File: src/rtl/elm_hidden_layer_engine.sv
// ELM hidden layer: per neuron, streams 32 weight-ROM words, accumulates weights of lit pixels,
// and emits a clipped, right-shifted activation over a valid/ready handshake.
module elm_hidden_layer_engine #(
  parameter int N_HIDDEN = 128,
  parameter int SHIFT    = 4
) (
  input  logic         clock,
  input  logic         reset,
  input  logic [1:256] image_256_bit,
  input  logic         update,
  output logic         weight_rd_en,
  output logic [11:0]  weight_addr,
  input  logic [63:0]  weight_data,
  output logic [7:0]   h_value,
  output logic [6:0]   h_index,
  output logic         h_valid,
  input  logic         h_ready,
  output logic         busy,
  output logic         done
);

  typedef enum logic [2:0] {
    S_IDLE,
    S_FETCH,
    S_DRAIN,
    S_EMIT,
    S_FINISH
  } state_t;

  state_t              r_state;
  state_t              w_state_next;
  logic                r_update_prev;
  logic [255:0]        r_image;
  logic [6:0]          r_n;
  logic [4:0]          r_k;
  logic [4:0]          r_k_d;
  logic                r_acc_en;
  logic signed [15:0]  r_acc;
  logic [7:0]          r_h_value;
  logic [6:0]          r_h_index;

  logic                w_update_rise;
  logic                w_transfer;
  logic                w_last_neuron;
  logic [7:0]          w_chunk;
  logic signed [15:0]  w_term [8];
  logic signed [15:0]  w_chunk_sum;
  logic [14:0]         w_acc_pos;
  logic [14:0]         w_shifted;
  logic [7:0]          w_act;

  assign w_update_rise = update & ~r_update_prev;
  assign w_transfer    = (r_state == S_EMIT) & h_ready;
  assign w_last_neuron = (r_n == 7'(N_HIDDEN - 1));

  // Image bit 1 sits in r_image[255]; chunk k covers bits 255-8k down to 248-8k.
  assign w_chunk = r_image[{~r_k_d, 3'b111} -: 8];

  for (genvar gi = 0; gi < 8; gi++) begin : g_term
    assign w_term[gi] = w_chunk[7-gi]
                      ? {{8{weight_data[63-8*gi]}}, weight_data[63-8*gi -: 8]}
                      : 16'sd0;
  end

  always_comb begin
    w_chunk_sum = '0;
    for (int i = 0; i < 8; i++) begin
      w_chunk_sum = w_chunk_sum + w_term[i];
    end
  end

  assign w_acc_pos = r_acc[15] ? 15'd0 : r_acc[14:0];
  assign w_shifted = w_acc_pos >> SHIFT;
  assign w_act     = (w_shifted > 15'd255) ? 8'd255 : w_shifted[7:0];

  always_comb begin
    w_state_next = r_state;
    case (r_state)
      S_IDLE:   if (w_update_rise) w_state_next = S_FETCH;
      S_FETCH:  if (r_k == 5'd31) w_state_next = S_DRAIN;
      S_DRAIN:  if (!r_acc_en) w_state_next = S_EMIT;
      S_EMIT:   if (w_transfer) w_state_next = w_last_neuron ? S_FINISH : S_FETCH;
      S_FINISH: w_state_next = S_IDLE;
      default:  w_state_next = S_IDLE;
    endcase
  end

  always_ff @(posedge clock or posedge reset) begin
    if (reset) begin
      r_state       <= S_IDLE;
      r_update_prev <= 1'b0;
      r_image       <= '0;
      r_n           <= '0;
      r_k           <= '0;
      r_k_d         <= '0;
      r_acc_en      <= 1'b0;
      r_acc         <= '0;
      r_h_value     <= '0;
      r_h_index     <= '0;
    end else begin
      r_state       <= w_state_next;
      r_update_prev <= update;
      r_acc_en      <= weight_rd_en;
      r_k_d         <= r_k;
      // ROM data arrives one cycle after the read, so accumulation trails the fetch by one.
      if (r_acc_en) r_acc <= r_acc + w_chunk_sum;
      case (r_state)
        S_IDLE: begin
          if (w_update_rise) begin
            r_image <= image_256_bit;
            r_n     <= '0;
            r_k     <= '0;
            r_acc   <= '0;
          end
        end
        S_FETCH: r_k <= r_k + 5'd1;
        S_DRAIN: begin
          if (!r_acc_en) begin
            r_h_value <= w_act;
            r_h_index <= r_n;
          end
        end
        S_EMIT: begin
          if (w_transfer && !w_last_neuron) begin
            r_n   <= r_n + 7'd1;
            r_acc <= '0;
          end
        end
        default: ;
      endcase
    end
  end

  assign weight_rd_en = (r_state == S_FETCH);
  assign weight_addr  = {r_n, r_k};
  assign h_value      = r_h_value;
  assign h_index      = r_h_index;
  assign h_valid      = (r_state == S_EMIT);
  assign busy         = (r_state != S_IDLE);
  assign done         = (r_state == S_FINISH);

endmodule
File: config.mk
export PLATFORM = asap7
export DESIGN_NAME = elm_hidden_layer_engine
export DESIGN_NICKNAME = d
export VERILOG_FILES = /design/src/rtl/elm_hidden_layer_engine.sv
export SDC_FILE = /design/constraint.sdc
export NUM_CORES = 1
export LEC_CHECK = 0
export BUFFER_PORTS_ARGS = -buffer_cell BUFx2_ASAP7_75t_R
export CAP_MARGIN = 0
export CORE_AREA = 1 1 23.6 26
export CORNER = BC
export DETAILED_ROUTE_END_ITERATION = 6
export DIE_AREA = 0 0 24.6 27
export HOLD_SLACK_MARGIN = 10.0
export PLACE_DENSITY_LB_ADDON = 0.12
export SLEW_MARGIN = 20
export SYNTH_ARGS = -nofsm -noshare
export SYNTH_HDL_FRONTEND = slang
export SYNTH_SLANG_ARGS = --single-unit
File: constraint.sdc
# times in ps, capacitances in fF
create_clock -name clock -period 850 [get_ports clock]
set_input_delay 85 -clock clock [delete_from_list [all_inputs] [get_ports clock]]
set_output_delay 85 -clock clock [all_outputs]
set_load 3 [all_outputs]
---- After elaboration in Yosys (flattened, before gate mapping) ----
Cells that the tools add are included.
word-level totals
  register bits after elaboration ......... 309
  bits in latches ......................... 0
  bits in writable memories ............... 0
  memory bits (read-only) ................. 0
  input port bits ......................... 324
  word-level logic and storage cells ...... 74
  memories ................................ 0
operators by class
  $add $sub $neg .......................... 10
  $mul .................................... 0
  divide/modulo/power cells ............... 0
  order comparisons ....................... 1
  equality and inequality tests ........... 11
  shifts and indexed selects .............. 1
  mux-type cells .......................... 25
  bitwise operators ....................... 5
  reduce and logical (&&, ||, !) cells .... 11
operators with widths
  kind                                                                    number
  263-bit by 9-bit indexed part select with 8-bit output                  1
  16-bit 2-to-1 mux                                                       11
  16-bit adder                                                            8
  16-bit one-hot mux with 2 select lines                                  1
  15-bit 2-to-1 mux                                                       1
  3-bit 2-to-1 mux                                                        5
  7-bit 2-to-1 mux                                                        2
  7-bit one-hot mux with 2 select lines                                   1
  3-bit one-hot mux with 4 select lines                                   1
  11-bit by 8-bit > comparator with 1-bit output (second input constant)  1
  5-bit one-hot mux with 2 select lines                                   1
  8-bit 2-to-1 mux                                                        1
  7-bit by 1-bit adder with 7-bit output (second input constant)          1
  7-bit == test (second input constant)                                   1
  3-bit by 2-bit == test with 1-bit output (second input constant)        2
  2-bit by 1-bit != test with 1-bit output (second input constant)        3
  2-bit AND reduction                                                     3
  5-bit by 1-bit adder with 5-bit output (second input constant)          1
  5-bit == test (second input constant)                                   1
  5-bit 2-to-1 mux                                                        1
  5-bit NOT                                                               1
  2-bit != test (second input constant)                                   2
  4-bit AND reduction                                                     1
  2-bit nonzero test                                                      2
  other kinds (9)                                                         11

---- Longest topological paths before layout ----
Gate-level depths: netlist of run 1.
  depth after elaboration ................. 14
  depth in mapped cells ................... 26
  depth with buffers taken out ............ 23

---- Worst setup path after synthesis of run 1 ----
Ideal clock, no wire load.
  path type ............................... reg-to-reg
  start point ............................. register r_k_d[0]
  end point ............................... register r_acc[11]
  library setup time ...................... 14.8 ps
  arrival ................................. 630.4 ps
  data required time ...................... 835.2 ps
  path slack .............................. 204.9 ps
  stages on the path, launching flop included .. 21
  path buffers ............................ 2
  clock period less this slack ............ 645.1 ps
  cell sequence ........................... DFFASRHQNx1 -> INVx1 -> BUFx2 -> OA211x2 -> OR3x1 -> OA211x2 -> OR3x1 -> AND3x1 -> FAx1 -> BUFx2 -> INVx1 -> FAx1 -> XNOR2x2 -> XNOR2x2 -> FAx1 -> XOR2x2 -> NAND2x1 -> AO211x2 -> AND2x2 -> XNOR2x2 -> OA211x2
on the way
  cells in the longest elaborated chain, start to end .. 14
RTL lines
  what                                                      RTL line  RTL
  start: declaration                                        36        logic [4:0] r_k_d;
  start signal: assignment                                  104       r_k_d <= r_k;
  5-bit NOT *                                               57        assign w_chunk = r_image[{~r_k_d, 3'b111} -: 8];
  263-bit by 9-bit indexed part select with 8-bit output *  57
  16-bit 2-to-1 mux                                         61        ? {{8{weight_data[63-8*gi]}}, weight_data[63-8*gi -: 8]}
  16-bit adder (6 in a row)                                 68        w_chunk_sum = w_chunk_sum + w_term[i];
  16-bit adder *                                            68
  16-bit adder *                                            106       if (r_acc_en) r_acc <= r_acc + w_chunk_sum;
  16-bit 2-to-1 mux *                                       106
  16-bit 2-to-1 mux, on equally long branches               124, 109
  16-bit one-hot mux with 2 select lines *                  107       case (r_state)
  end signal: assignment                                    106
  end: declaration                                          38        logic signed [15:0] r_acc;
Every way passes the cells marked *; elsewhere a longest branch is shown, timed or not.
A chain may end at the register's enable or synchronous reset.

---- Final worst setup path of run 1 ----
  start point ............................. register r_k_d[1]
  end point ............................... register r_acc[15]
Same word-level chain as after synthesis.

==> results.toml, run 1 <==
[status]
status = "completed"

[sta]
layout_min_cycle_time_ps = 777
timing.slew.headroom = 0.0987
hold_viol_final = 0
min_period_over_period = 0.914
max_freq_mhz = 1290
skew_ps = 8.57
maxSlewViolCount = 0
setup_tns_ps = 0
worst_pin_slew_ps = 288
rsz0062_at_grt = "no"
setup_violations = 0

[routing]
drt-initial-drc-count = 511
vias = 20000
vias_per_cell = 7.21
routed_wl_um = 6940
wl_per_cell_um = 2.51
drc_errors = 0
ant_nets = 0
dr.pass1.iters = 4

[cells_and_area]
antenna_cells = 0
drive_gt1_frac = 0.403
multi_input_area_um2 = 137
layout.nets = 2971
seq_area_um2 = 117
syn_to_final_growth_pct = 16.5
fillers = 3129

[critical_path]
critPathCaptureType = "flop"
crit_buf_inv = 4
crit_path_frequent_cell = "FAx1"
critPathKind = "reg2reg"
crit_chain = "BUFx24 > OA211x2 > OR3x1 > NAND3x1 > AO32x1 > NOR2x1 > FAx1 > BUFx3 > INVx1 > FAx1 > MAJx2 > INVx1 > FAx1 > XOR2x2 > AND3x1 > NAND2x1 > AO21x1 > AND5x1 > OR3x2"
cp_max_fo = 85
crit_slowest_cell = "FAx1"
cp_slowest_stage_delay_ps = 83
cp_top_family = "adder cells"
required_ps = 909
crit_arrival_ps = 836
worstSetupStartpointType = "flop"

[synthesis]
synthFlopType = "DFFASRHQNx1"
synth.yosys.seq_area_share = 0.424
async_flop_share = 1.00
synth_seq_cells = 309
synth_area_leaders = "DFFASRHQNx1 42%, OA21x2 10%, NAND2x1 9.1%"
avgSynthCellArea_um2 = 0.138
netlist_instances = 1995
yosysTopAreaCell = "DFFASRHQNx1"
yosys-top-cells-count = "309 x DFFASRHQNx1, 286 x NAND2x1, 279 x INVx1"
synth_top_area_frac = 0.424
synthesis.area_um2 = 276
ys.warnings.count = 1
yosysUniqueCellTypes = 40
yosysMostFrequentCell = "DFFASRHQNx1"

[cts]
cts.sinks = 309
clock_latency_ps = 70
cts_tree = "built"
cts-root-buf = "BUFx8"
clk_pin_slew_ps = 13
postCtsSetupRepairBufs = 0
hold_buffers = 0
h-tree-depth = 1
cts-buffers-inserted = 18
cts_buffer_depth = 3
ctsResizeCount = 0

[placement]
dp_hpwl_um = 5220
gp_congestion = 0.584
port_buffers = 354

[run]
cap_violations = 0

[global_routing]
grt_pass1_wl_um = 10500
gr-total-overflow = 0
grt_pass1_vias = 18800
grt_max_degree = 135
grt_use_total = 0.124

[floorplan]
coreArea_um2 = 561
rows = 92
floorplan.initialDensity = 0.492
die_height_um = 27
fp.dieW_um = 24.6
io_pins = 355
dieArea_um2 = 664

[hold_path]
min_path_type = "in2reg"
placed cells by master (no fill, tap or decap), types with 34 or more instances in the layout:
cell type / Yosys / layout
AO21x1: 35 / 35
OA21x2: 274 / 274
OR3x1: 87 / 87
TIEHIx1: 1 / 309
AND2x2: 34 / 34
BUFx2: 112 / 359
OR2x2: 125 / 125
NAND2x1: 286 / 285
AND3x1: 69 / 69
INVx1: 279 / 277
DFFASRHQNx1: 309 / 309
OA211x2: 127 / 127
FAx1: 74 / 74
metal layers:
metal | wire length [um] | vias up | global-route usage | part of all wire
M4 | 729 | 228 | 0.0285 | 0.11
M2 | 2390 | 11300 | 0.282 | 0.34
M7 | 0 | - | 0 | 0
M3 | 3570 | 1294 | 0.269 | 0.52
M6 | 0 | 0 | 0 | 0
M5 | 247 | 0 | 0.0271 | 0.036
M1 | - | 7174 | - | -
worst paths after layout:
path / from / cells past startpoint / end / slack (ps)
min in group asynchronous: reset / 2 / r_n[1]$_DFFE_PP0P_ / 34
worst max-delay path: r_k_d[1]$_DFF_PP0_ / 19 / r_acc[15]$_DFF_PP0_ / 73
worst max register to register: r_k_d[1]$_DFF_PP0_ / 19 / r_acc[15]$_DFF_PP0_ / 73
max in group asynchronous: reset / 4 / r_image[68]$_DFFE_PP0P_ / 604
worst min-delay path: update / 1 / r_update_prev$_DFF_PP0_ / 21
worst min register to register: h_value[0]$_DFFE_PP0P_ / 1 / h_value[0]$_DFFE_PP0P_ / 39
kinds of logic after synthesis:
kind of cell / count (synthesis) / share of synthesized area
adder cells (fa/ha/maj): 88 / 0.0614
XOR/XNOR: 40 / 0.0232
AO/OA/AOI/OAI: 489 / 0.196
other: 1 / 0.000158
flip-flops: 309 / 0.424
AND/OR/NAND/NOR: 663 / 0.216
buffers and inverters: 405 / 0.0791
sequential cells by signal (all words and copies together), names as in the netlist:
register	count
r_image	256
h_index	7
r_acc_en	1
h_value	8
r_state	3
r_n	7
r_k_d	5
r_acc	16
r_k	5
r_update_prev	1
layout make-up:
cell class | instances | share of cell area
tie | 309 | 0.0420
tap | 184 | 0.0167
inverter | 279 | 0.0381
clock inverter | 3 | 0.00150
sequential | 309 | 0.364
clock buffer | 27 | 0.0205
multi-input combinational | 1280 | 0.427
timing repair buffer | 376 | 0.0904
per-stage QoR:
step	cells	area [um^2]	util	hold WS [ps]	setup WS (ps)
after floorplan	2303	290	-	37.4	175
after global placement	2734	314	0.559	38.8	120
final	2767	322	0.574	20.9	72.9
after CTS	2764	321	0.572	16.9	105
after detailed placement	2734	314	0.559	39.3	106
after global routing	2767	322	0.574	16.4	50.4
Power of run 1 is not shown: default switching activity piles up to over one toggle a cycle in this logic, so the estimate is an artifact.
==> inputs of run 2 (changes only) <==
--- a/config.mk
+++ b/config.mk
@@ -5,12 +5,11 @@
 export SDC_FILE = /design/constraint.sdc
 export NUM_CORES = 1
 export LEC_CHECK = 0
-export BUFFER_PORTS_ARGS = -buffer_cell BUFx2_ASAP7_75t_R
-export CAP_MARGIN = 0
-export CORE_AREA = 1 1 23.6 26
+export CORE_AREA = 2 2 24.6 27
 export CORNER = BC
 export DETAILED_ROUTE_END_ITERATION = 6
-export DIE_AREA = 0 0 24.6 27
+export DIE_AREA = 0 0 26.6 29
+export DONT_BUFFER_PORTS = 1
 export HOLD_SLACK_MARGIN = 10.0
 export PLACE_DENSITY_LB_ADDON = 0.12
 export SLEW_MARGIN = 20
==> results.toml, run 2 (synthesized netlist as in run 1, its figures left out) <==
[routing]
dr.pass1.iters = 4
route.m4.wl_um = 948
routed_wl_um = 7310
wl_m2_um = 2420
vias = 18500
wl_per_cell_um = 3.02
m3_length_um = 3270
drc_errors = 0
vias_per_cell = 7.65
drt-initial-drc-count = 553
ant_nets = 0

[cells_and_area]
syn_to_final_growth_pct = 7.45
seq_area_um2 = 117
top_register = "r_image"
instances_no_fill = 2421
drive_gt1_frac = 0.310
multi_input_area_um2 = 137
fillers = 2998
largest_register_ff_count = 256
antenna_cells = 0
final_cell_mix = "309 x DFFASRHQNx1, 309 x TIEHIx1, 285 x NAND2x1"
layout.nets = 2625

[critical_path]
crit_buf_inv = 4
crit_chain = "BUFx24 > BUFx16f > OA211x2 > OR3x1 > NAND3x1 > AO32x1 > NOR2x1 > FAx1 > BUFx3 > INVx1 > FAx1 > XNOR2x2 > XNOR2x2 > FAx1 > XOR2x2 > NAND2x1 > OA21x2 > AND2x2 > XNOR2x2 > OA211x2"
crit_arrival_ps = 873
cp_slowest_stage_delay_ps = 78
r2r-start = "r_k_d[1]$_DFF_PP0_"
cp_max_fo = 92
required_ps = 904
ff2ff_path_depth = 20
critPathKind = "reg2reg"
r2r_slack_ps = 31
cp_top_family = "adder cells"
crit_slowest_cell = "FAx1"
worstSetupStartpointType = "flop"
reg2reg_to = "r_acc[11]$_DFF_PP0_"
critPathCaptureType = "flop"

[sta]
maxSlewViolCount = 25
skew_ps = 9.24
whs_ps = 13.3
rsz0062_at_grt = "no"
min_period_over_period = 0.963
setup_violations = 0
max_freq_mhz = 1220
hold_viol_final = 0
worst_pin_slew_ps = 329
setup_tns_ps = 0
layout_min_cycle_time_ps = 819
timing.slew.headroom = -0.0291

[global_routing]
grt_max_degree = 135
grt_use_total = 0.111
grt_pass1_vias = 16700
gr-total-overflow = 0
grt_pass1_wl_um = 10500

[status]
status = "finished, violations left"
failed_checks = "slew limit"

[cts]
cts-buffers-inserted = 18
h-tree-depth = 1
ctsResizeCount = 0
cts-root-buf = "BUFx8"
cts_buffer_depth = 3
cts_tree = "built"
cts.sinks = 309
clk_pin_slew_ps = 21
clock_latency_ps = 72

[floorplan]
coreArea_um2 = 559
rows = 92
die_height_um = 29
floorplan.initialDensity = 0.494
io_pins = 355
dieArea_um2 = 771
fp.dieW_um = 26.6

[placement]
dp.cells = 2386
dp_hpwl_um = 5500
port_buffers = 0
gp_congestion = 0.589

[hold_path]
min_from = "image_256_bit[227]"
min_path_type = "in2reg"
hold-path-cell-count = 1
holdPathEnd = "r_image[29]$_DFFE_PP0P_"

[run]
cap_violations = 0
run 2: worst max path at each step:
stage,start,to,depth (start not counted)
finish,r_k_d[1]$_DFF_PP0_,r_acc[11]$_DFF_PP0_,20
detailed placement,r_k_d[1]$_DFF_PP0_,r_acc[11]$_DFF_PP0_,18
global route,r_k_d[1]$_DFF_PP0_,r_acc[11]$_DFF_PP0_,20
floorplan,reset,h_index[0]$_DFFE_PP0P_,1
global placement,r_k_d[1]$_DFF_PP0_,r_acc[11]$_DFF_PP0_,18
CTS,r_k_d[1]$_DFF_PP0_,r_acc[11]$_DFF_PP0_,18
run 2: what timing repair did:
| action | CTS | global route |
|---|---|---|
| setup endpoints to repair | 0 | 0 |
| setup buffers | 0 | 0 |
| hold buffers | 1 | 0 |
| hold endpoints to repair | 1 | 0 |
run 2: stage by stage:
stage          worst slack [ps]  cell area, um^2   util
2_1_floorplan               175              290      -
3_3_place_gp               35.2              288  0.515
5_1_grt                    7.55              297  0.530
6_report                   31.3              297  0.530
4_1_cts                    26.3              296  0.529
3_5_place_dp               32.1              288  0.515
run 2: area by class of cell:
class	count	area share
sequential	309	0.395
clock buffer	27	0.0240
tap	184	0.0181
clock inverter	3	0.00167
inverter	279	0.0412
timing repair buffer	30	0.0123
tie	309	0.0456
multi-input combinational	1280	0.462
run 2: routing by layer:
metal,global-route usage,part of all wire,up-vias
M7,0,0,-
M6,0,0,0
M5,0.0597,0.091,0
M4,0.0518,0.13,280
M3,0.207,0.45,1257
M2,0.233,0.33,10500
M1,-,-,6482
Power of run 2 is left out for the same reason.
==> inputs of run 3 (changes only) <==
--- a/config.mk
+++ b/config.mk
@@ -5,11 +5,11 @@
 export SDC_FILE = /design/constraint.sdc
 export NUM_CORES = 1
 export LEC_CHECK = 0
+export BUFFER_PORTS_ARGS = -buffer_cell BUFx2_ASAP7_75t_R
 export CORE_AREA = 2 2 24.6 27
 export CORNER = BC
 export DETAILED_ROUTE_END_ITERATION = 6
 export DIE_AREA = 0 0 26.6 29
-export DONT_BUFFER_PORTS = 1
 export HOLD_SLACK_MARGIN = 10.0
 export PLACE_DENSITY_LB_ADDON = 0.12
 export SLEW_MARGIN = 20
==> results.toml, run 3 (synthesized netlist as in run 1, its figures left out) <==
[critical_path]
crit_chain = "BUFx24 > OA211x2 > OR3x1 > AND3x1 > NOR3x1 > OR3x1 > FAx1 > FAx1 > XNOR2x2 > XNOR2x2 > FAx1 > XOR2x2 > NAND2x1 > AO211x2 > AND2x2 > XNOR2x2 > OA211x2"
r2r_slack_ps = 56
r2r-start = "r_k_d[1]$_DFF_PP0_"
ff2ff_path_depth = 17
crit_arrival_ps = 847
reg2reg_to = "r_acc[11]$_DFF_PP0_"
cp_max_fo = 96
worstSetupStartpointType = "flop"
required_ps = 903
critPathKind = "reg2reg"
cp_slowest_stage_delay_ps = 77
crit_slowest_cell = "FAx1"
critPathCaptureType = "flop"

[global_routing]
grt_pass1_wl_um = 10900
grt_use_total = 0.112
gr-total-overflow = 0
grt_pass1_vias = 18600
grt_max_degree = 118

[floorplan]
fp.dieW_um = 26.6
dieArea_um2 = 771
coreArea_um2 = 559
rows = 92
floorplan.initialDensity = 0.494
io_pins = 355
die_height_um = 29

[cts]
postCtsSetupRepairBufs = 0
h-tree-depth = 1
cts.sinks = 309
cts-root-buf = "BUFx8"
cts-buffers-inserted = 18
cts_tree = "built"
ctsResizeCount = 0
cts_buffer_depth = 3
clock_latency_ps = 72
clk_pin_slew_ps = 17
hold_buffers = 0

[cells_and_area]
layout_commonest_cell = "BUFx2"
final_cell_mix = "356 x BUFx2, 309 x DFFASRHQNx1, 309 x TIEHIx1"
drive_gt1_frac = 0.403
largest_register_ff_count = 256
multi_input_area_um2 = 137
antenna_cells = 0
layout.nets = 2973
top_register = "r_image"
syn_to_final_growth_pct = 16.6
seq_area_um2 = 117
fillers = 3074

[hold_path]
hold-path-cell-count = 1
holdPathEnd = "r_update_prev$_DFF_PP0_"
min_path_type = "in2reg"
min_from = "update"

[sta]
min_period_over_period = 0.934
timing.slew.headroom = 0.234
setup_tns_ps = 0
skew_ps = 8.62
hold_viol_final = 0
worst_pin_slew_ps = 245
max_freq_mhz = 1260
rsz0062_at_grt = "no"
layout_min_cycle_time_ps = 794
maxSlewViolCount = 0
setup_violations = 0

[run]
cap_violations = 0

[placement]
dp_hpwl_um = 5650
gp_congestion = 0.594
port_buffers = 354

[routing]
vias = 19900
drt-initial-drc-count = 511
wl_per_cell_um = 2.66
drc_errors = 0
routed_wl_um = 7380
dr.pass1.iters = 4
vias_per_cell = 7.20
ant_nets = 0

[status]
status = "completed"
[run 3: cell count changes in the layout (fill, tap and decap cells not counted), moves of 2 or more]
cell     previous run  this run
BUFx16f            18        16
BUFx2               1       356
INVx3               2         4
BUFx3              22        16
BUFx8              10         5
[run 3: worst max-delay path by stage]
stage	startpoint	end	slack (ps)	depth (start not counted)
after floorplan	reset	h_index[0]$_DFFE_PP0P_	175	1
after global placement	r_k_d[0]$_DFF_PP0_	r_acc[11]$_DFF_PP0_	47	18
after detailed placement	r_k_d[0]$_DFF_PP0_	r_acc[11]$_DFF_PP0_	34	18
after CTS	r_k_d[0]$_DFF_PP0_	r_acc[11]$_DFF_PP0_	30	18
after global routing	r_k_d[1]$_DFF_PP0_	r_acc[9]$_DFF_PP0_	41	23
final	r_k_d[1]$_DFF_PP0_	r_acc[11]$_DFF_PP0_	56	17
[run 3: area by class of cell]
class / instances / share of cell area
clock buffers: 24 / 0.0196
clock inverters: 7 / 0.00353
inverters: 279 / 0.0380
multi-input cells: 1280 / 0.426
flip-flops and latches: 309 / 0.364
well taps: 184 / 0.0167
tie cells: 309 / 0.0420
repair buffers: 378 / 0.0905
[run 3: metal layers]
| layer | vias to the layer above | GRT usage | routed length, um |
|---|---|---|---|
| M3 | 1270 | 0.236 | 3650 |
| M5 | 0 | 0.0349 | 407 |
| M4 | 256 | 0.0400 | 885 |
| M6 | 0 | 0 | 0 |
| M1 | 7178 | - | - |
| M2 | 11200 | 0.239 | 2440 |
| M7 | - | 0 | 0 |
[run 3: critical path: cells and delay by family (launching register included)]
kind	cells	cell delay, ps
xor+xnor	4	122
flops	1	65
fa+ha+maj	3	213
compound gates	3	95
simple gates	6	168
buf+inv	1	34
[run 3: per-stage QoR]
| step | area, um^2 | instances | hold WS (ps) | setup slack [ps] | utilization |
|---|---|---|---|---|---|
| final | 322 | 2770 | 16.6 | 56.1 | 0.576 |
| after floorplan | 290 | 2303 | 37.4 | 175 | - |
| after global routing | 322 | 2770 | 14.2 | 41.2 | 0.576 |
| after CTS | 321 | 2767 | 13.9 | 29.6 | 0.575 |
| after global placement | 314 | 2736 | 38.7 | 47.1 | 0.561 |
| after detailed placement | 314 | 2736 | 38.8 | 34.1 | 0.561 |
Power of run 3 is left out for the same reason.
